`src/rtl/flash_port_arbiter.sv`:
```
// flash_port_arbiter: two-requester round-robin arbiter for the RAM-BIOS internal port,
// with an in-order ID FIFO that steers registered read responses back to their owner.
module flash_port_arbiter #(
    parameter int TAGW  = 21,
    parameter int DEPTH = 4
) (
    input  logic            CLKH,
    input  logic            RESET,
    input  logic            ACT0,
    input  logic            ACT1,
    input  logic            CMD0,
    input  logic            CMD1,
    input  logic [31:0]     ADDR0,
    input  logic [31:0]     ADDR1,
    input  logic [7:0]      BE0,
    input  logic [7:0]      BE1,
    input  logic [63:0]     DTI0,
    input  logic [63:0]     DTI1,
    input  logic [TAGW-1:0] TAGI0,
    input  logic [TAGW-1:0] TAGI1,
    output logic            NEXT0,
    output logic            NEXT1,
    output logic            DRDY0,
    output logic            DRDY1,
    output logic [63:0]     DTO0,
    output logic [63:0]     DTO1,
    output logic [TAGW-1:0] TAGO0,
    output logic [TAGW-1:0] TAGO1,
    input  logic            MNEXT,
    output logic            MACT,
    output logic            MCMD,
    output logic [31:0]     MADDR,
    output logic [7:0]      MBE,
    output logic [63:0]     MDTI,
    output logic [TAGW-1:0] MTAGI,
    input  logic            MDRDY,
    input  logic [63:0]     MDTO,
    input  logic [TAGW-1:0] MTAGO,
    output logic            ERR
);
    localparam int AW = $clog2(DEPTH);

    logic             last, el0, el1, gnt, gid, acc, push, pop, full, empty;
    logic [AW-1:0]    wp, rp;
    logic [AW:0]      cnt;
    logic [DEPTH-1:0] ids;

    assign full  = cnt == (AW+1)'(DEPTH);
    assign empty = cnt == '0;
    // a full FIFO only blocks reads; writes never need a response slot
    assign el0   = ACT0 & (~CMD0 | ~full);
    assign el1   = ACT1 & (~CMD1 | ~full);
    assign gnt   = el0 | el1;
    assign gid   = (el0 & el1) ? ~last : el1;

    assign MACT  = gnt;
    assign MCMD  = gnt & (gid ? CMD1 : CMD0);
    assign MADDR = gnt ? (gid ? ADDR1 : ADDR0) : '0;
    assign MBE   = gnt ? (gid ? BE1 : BE0) : 8'hFF;
    assign MDTI  = gnt ? (gid ? DTI1 : DTI0) : '0;
    assign MTAGI = gnt ? (gid ? TAGI1 : TAGI0) : '0;
    assign NEXT0 = gnt & ~gid & MNEXT;
    assign NEXT1 = gnt & gid & MNEXT;

    assign acc   = gnt & MNEXT;
    assign push  = acc & MCMD;
    assign pop   = MDRDY & ~empty;

    always_ff @(posedge CLKH or negedge RESET) begin
        if (!RESET) begin
            last  <= 1'b1;
            wp    <= '0;
            rp    <= '0;
            cnt   <= '0;
            DRDY0 <= 1'b0;
            DRDY1 <= 1'b0;
            DTO0  <= '0;
            DTO1  <= '0;
            TAGO0 <= '0;
            TAGO1 <= '0;
            ERR   <= 1'b0;
        end else begin
            if (acc) last <= gid;
            if (push) wp <= wp + 1'b1;
            if (pop) rp <= rp + 1'b1;
            cnt   <= cnt + (AW+1)'(push) - (AW+1)'(pop);
            DRDY0 <= pop & ~ids[rp];
            DRDY1 <= pop & ids[rp];
            if (MDRDY) begin
                DTO0  <= MDTO;
                DTO1  <= MDTO;
                TAGO0 <= MTAGO;
                TAGO1 <= MTAGO;
            end
            if (MDRDY & empty) ERR <= 1'b1;
        end
    end

    always_ff @(posedge CLKH) begin
        if (push) ids[wp] <= gid;
    end
endmodule

```
`config.mk`:
```
export PLATFORM = asap7
export DESIGN_NAME = flash_port_arbiter
export DESIGN_NICKNAME = d
export VERILOG_FILES = /design/src/rtl/flash_port_arbiter.sv
export SDC_FILE = /design/constraint.sdc
export NUM_CORES = 1
export LEC_CHECK = 0
export BUFFER_PORTS_ARGS = -buffer_cell BUFx2_ASAP7_75t_R
export CAP_MARGIN = 20
export CORE_AREA = 1.5 1.5 20.7 20.9
export CORNER = TC
export CTS_BUF_LIST = BUFx4_ASAP7_75t_R BUFx8_ASAP7_75t_R
export CTS_CLUSTER_DIAMETER = 5
export DETAILED_ROUTE_END_ITERATION = 7
export DIE_AREA = 0 0 22.2 22.4
export PLACE_DENSITY = 0.6
export SYNTH_ARGS = -nofsm -noshare
export SYNTH_HDL_FRONTEND = slang
export SYNTH_SLANG_ARGS = --single-unit
```
`constraint.sdc`:
```
# times in ps, capacitances in fF
create_clock -name CLKH -period 443 [get_ports CLKH]
set_clock_uncertainty 20 [all_clocks]
set_input_delay 88.6 -clock CLKH [delete_from_list [all_inputs] [get_ports CLKH]]
set_output_delay 88.6 -clock CLKH [all_outputs]
set_load 0.5 [all_outputs]
```
### Yosys cells after proc, flatten, opt, wreduce, memory -nomap -nowiden

Cells that the tools add are included.

| word-level totals | value |
|---|---|
| register bits | 100 |
| bits of input ports | 343 |
| output and inout bits | 302 |
| word-level logic and storage cells | 59 |

| cells by class | value |
|---|---|
| add/subtract/negate cells | 4 |
| magnitude comparators | 3 |
| equality and inequality tests | 1 |
| muxes and demuxes | 15 |
| bitwise logic cells | 24 |
| reduce and logical (&&, ||, !) cells | 2 |

Operators by type and width:

| cell | number |
|---|---|
| 64-bit 2-to-1 mux | 2 |
| 32-bit 2-to-1 mux | 2 |
| 21-bit 2-to-1 mux | 2 |
| 8-bit 2-to-1 mux | 2 |
| 1-bit AND | 14 |
| 1-bit inverter | 7 |
| 2-bit by 3-bit < comparator with 1-bit output, second input constant | 2 |
| 2-bit by 1-bit adder with 2-bit output, second input constant | 2 |
| 4-bit bitwise mux | 1 |
| 1-bit 2-to-1 mux | 4 |
| 3-bit by 1-bit adder with 3-bit output | 1 |
| 3-bit equality test, second input constant | 1 |
| 3-bit logical NOT | 1 |
| 1-bit OR | 3 |
| 3-bit by 1-bit subtractor with 3-bit output | 1 |
| 1-bit binary-select mux with 2-bit select | 1 |
| 1-bit demux with 2-bit select | 1 |
| 2-bit by 1-bit greater-or-equal comparator with 1-bit output, second input constant | 1 |
| 1-bit logical AND | 1 |

### Depth between registers and ports, before layout

| depth | value |
|---|---|
| depth after elaboration | 11 |
| gate-level depth with buffers | 8 |
| gate-level depth less buffers | 8 |

### Worst setup path after synthesis

OpenSTA, ideal clock, no wires.

| timing path | value |
|---|---|
| path kind | register to output |
| start | reg cnt[1] |
| end | out MBE[5] |
| arrival time | 257.9 ps |
| required time | 334.4 ps |
| setup slack | 76.5 ps |
| stages on the path, launching flop included | 8 |
| buffers on the path | 2 |
| cell sequence | DFFASRHQNx1 NAND2x1 OR3x1 AOI21x1 BUFx2 BUFx2 OR3x1 OA21x2 |

| on the way | value |
|---|---|
| cells in the longest elaborated chain, start to end | 8 |
| elaborated cells on any way between the ends | 11 |
| those cells by class | eq/ne: 1; mux: 3; bitwise: 7 |

Ends and longest elaborated chain:

| what | RTL line | source |
|---|---|---|
| from (decl) | 45 | `logic [AW:0] cnt;` |
| from (signal assigned) | 86 | `cnt <= cnt + (AW+1)'(push) - (AW+1)'(pop);` |
| 3-bit equality test (*) | 48 | `assign full = cnt == (AW+1)'(DEPTH);` |
| 1-bit inverter (*) | 51, 52 |  |
| 1-bit OR (on tied branches) | 51, 52 |  |
| 1-bit AND (on tied branches) | 51, 52 |  |
| 1-bit AND | 54 | `assign gid = (el0 & el1) ? ~last : el1;` |
| 1-bit 2-to-1 mux | 54 |  |
| 8-bit 2-to-1 mux | 59 | `assign MBE = gnt ? (gid ? BE1 : BE0) : 8'hFF;` |
| 8-bit 2-to-1 mux (*) | 59 |  |
| to (decl) | 33 | `output logic [7:0] MBE,` |

Every way passes the cells marked *; elsewhere a longest branch is shown, timed or not.

### Worst setup path after layout

| timing path | value |
|---|---|
| start | reg cnt[0] |
| end | out MTAGI[1] |

| on the way | value |
|---|---|
| cells in the longest elaborated chain, start to end | 8 |
| elaborated cells on any way between the ends | 11 |
| those cells by class | eq/ne: 1; mux: 3; bitwise: 7 |

Ends and longest elaborated chain:

| what | RTL line | source |
|---|---|---|
| 3-bit equality test (*) | 48 |  |
| 1-bit inverter (*) | 51, 52 |  |
| 1-bit OR (on tied branches) | 51, 52 |  |
| 1-bit AND (on tied branches) | 51, 52 |  |
| 1-bit AND | 54 |  |
| 1-bit 2-to-1 mux | 54 |  |
| 21-bit 2-to-1 mux | 61 | `assign MTAGI = gnt ? (gid ? TAGI1 : TAGI0) : '0;` |
| 21-bit 2-to-1 mux (*) | 61 |  |
| to (decl) | 35 | `output logic [TAGW-1:0] MTAGI,` |

Marks and branches as above.

==> metrics.yaml <==
status: "finished with violations"
violations: "negative setup slack"
rows: 71
diodes: 0
drv_slew: 0
root_buffer: "BUFx4"
p_total_mw: 1.07
multi_input_area_um2: 43.3
place.gp.congestion: 0.628
die_h_um: 22.4
chipWidth_um: 22.2
p_leak_nw: 118
max_slew_margin_pct: 27.3
yosysSeqAreaShare_pct: 39.0
synth_area_leaders: "DFFASRHQNx1 (38%), AO21x1 (18%), AND3x1 (11%)"
regArea_um2: 37.6
area_growth_pct: 56.1
routed_via_density: 6.46
wl_per_cell_um: 2.69
path_buf_inv: 3
ant_nets: 0
vias: 10500
synth.largest_area_cell: "DFFASRHQNx1"
cpLargestDelayFamily: "buffers and inverters"
grt-ovfl-total: 0
htree_levels: 3
cp-start-kind: "flip-flop"
wirelength_um: 4360
final_nets: 1818
path_cells: "BUFx3 > AND2x4 > AO31x2 > AOI21x1 > BUFx8 > AO21x1 > BUFx3"
tightest_slew_ps: 233
port_buffers: 644
finalCriticalPeriod_ps: 473
dp_hpwl_um: 3540
io_pins: 645
core_area_um2: 367
dp_slack_ps: 23.9
drt_iter0_markers: 225
p_per_area_nw_per_um2: 7100
netlist_area_um2: 96.2
fmax_mhz: 2110
cts_num_sinks: 100
critical-path-max-stage-delay_ps: 68
drive_above_1_share_pct: 55.4
rsz0062_at_grt: "true"
required_ps: 334
synth.distinct_cells: 24
period_share_pct: 107
clkSlewWorstSetupHoldPaths_ps: 34
grt_pass1_vias: 9977
initial_core_util_pct: 26.2
slowest_stage: "DFFASRHQNx1"
worstPathArrival_ps: 365
maxCapViolations: 0
ys_ff_latch: 100
synth_top_area_share_pct: 37.8
grt_max_degree: 90
critPathMaxFanout: 65
worst-setup-path-type: "flip-flop to output pin"
setup_slack_ps: -30.1
track_usage_pct: 10.0
cts_tree: "built"
crit_top_cell: "BUFx3"
clockBufferDepth: 2
cts_buffers: 9
route.detailed.drc: 0
fillerInstances: 1974
drt_pre_antenna_iters: 4
clk-insertion-delay-late_ps: 69
finalHoldViolCount: 0
crit_path_end_kind: "output pin"
avgSynthCellArea_um2: 0.116
ys_warn_count: 1
cts_hold_buf: 0
die-area_um2: 497
synthCells: 828
ir_worst_vdd_uv: 2280
min_path_type: "primary input to asynchronous set/reset pin"
setup_viol: 125
grt_pass1_wl_um: 6120
## registers in the layout (all words and copies together) (netlist names)
| register | count |
|---|---|
| DRDY0 | 1 |
| DRDY1 | 1 |
| DTO1 | 64 |
| ERR | 1 |
| TAGO1 | 21 |
| cnt | 3 |
| ids | 4 |
| last | 1 |
| rp | 2 |
| wp | 2 |
## cells in the final DEF (no fill, tap or decap), types with 2 or more instances in the layout
cell	netlist	final
DFFHQNx1	4	4
NAND2x1	13	12
AO21x1	203	203
BUFx3	14	108
OAI21x1	3	3
OR3x1	10	10
BUFx10	0	2
OA21x2	17	17
BUFx4	0	9
BUFx4f	0	3
AND3x1	124	124
INVx1	103	102
OR4x1	2	2
NOR2x1	3	3
TIEHIx1	1	96
BUFx6f	2	8
DFFASRHQNx1	96	96
INVx8	0	2
XNOR2x2	6	6
AND2x2	88	86
BUFx2	129	554
BUFx12f	0	9
OA211x2	4	4
AND2x4	0	2
## worst paths after layout
check                                 startpoint              endpoint  slack (ps)  depth (start not counted)
worst max-delay path            cnt[0]$_DFF_PN0_              MTAGI[1]         -30                          7
worst max register to register  cnt[1]$_DFF_PN0_      cnt[2]$_DFF_PN0_          39                         12
max in group asynchronous                  RESET  DTO1[38]$_DFFE_PN0P_         275                          2
worst min register to register  ids[2]$_DFFE_PP_      ids[2]$_DFFE_PP_          34                          1
min in group CLKH                        MDTO[0]   DTO1[0]$_DFFE_PN0P_          15                          2
worst min-delay path                       RESET  DTO1[54]$_DFFE_PN0P_          13                          1
## timing repair
| item | in CTS | in global routing |
|---|---|---|
| setup endpoints to repair | 128 | 128 |
| resized for setup | 97 | 35 |
| pin swaps | 25 | 25 |
| setup buffers | 7 | 10 |
| cloned | 7 | 3 |
## Yosys cell counts (all sizes together)
| master | instances |
|---|---|
| NOR2 | 3 |
| OAI21 | 3 |
| OA21 | 17 |
| AOI21 | 1 |
| BUF | 145 |
| NAND2 | 13 |
| AND3 | 124 |
| OA211 | 4 |
| OR4 | 2 |
| AND2 | 88 |
| AND4 | 1 |
| AO21 | 204 |
| INV | 103 |
| AO32 | 1 |
| FA | 1 |
| DFFHQN | 4 |
| TIEHI | 1 |
| DFFASRHQN | 96 |
| AO31 | 1 |
| OR3 | 10 |
| XNOR2 | 6 |
## kinds of logic after synthesis
logic type | synth area share, %
xor+xnor | 1.00
buf+inv | 16.0
other cells | 0.0455
simple gates | 22.0
compound gates | 21.7
flops | 39.0
fa+ha+maj | 0.212
## final cells by class
class | count | share of cell area [%]
clock buffer | 9 | 0.612
inverter | 103 | 3.01
tie | 96 | 2.80
tap | 142 | 2.76
timing repair buffer | 685 | 36.1
sequential | 100 | 25.0
multi-input combinational | 479 | 28.9
clock inverter | 7 | 0.815
## worst register-to-register path: stages, from the launching register on
cell	delay (ps)
DFFASRHQNx1	67
BUFx3	24
BUFx3	16
BUFx3	15
BUFx3	20
AND3x1	35
NOR2x1	27
NAND2x1	30
OAI21x1	19
AND2x2	27
FAx1	23
XNOR2x2	41
XNOR2x2	28
## report_power, final
group	internal, mW	switching [mW]
sequential	0.269	0.0235
clock	0.0486	0.105
combinational	0.361	0.259
## through the flow
stage	utilization, %	instance area, um^2	TNS [ps]	cells	hold WS [ps]
6_report	40.9	150	-2673	1621	13.0
5_1_grt	40.9	150	-4302	1621	8.26
4_1_cts	40.3	148	-1522	1608	12.6
3_5_place_dp	38.7	142	0	1578	35.3
3_3_place_gp	38.7	142	0	1578	34.2
2_1_floorplan	-	100	0	923	32.1
## routing by layer
metal / vias up / GRT usage [%] / wire (um)
M1: 3810 / - / -
M2: 5193 / 17.7 / 1320
M3: 1016 / 17.0 / 1720
M4: 458 / 7.81 / 712
M5: 2 / 7.76 / 610
M6: 0 / 0 / 0
M7: - / 0 / 0
No activity file was read; power rests on OpenSTA's default activity.
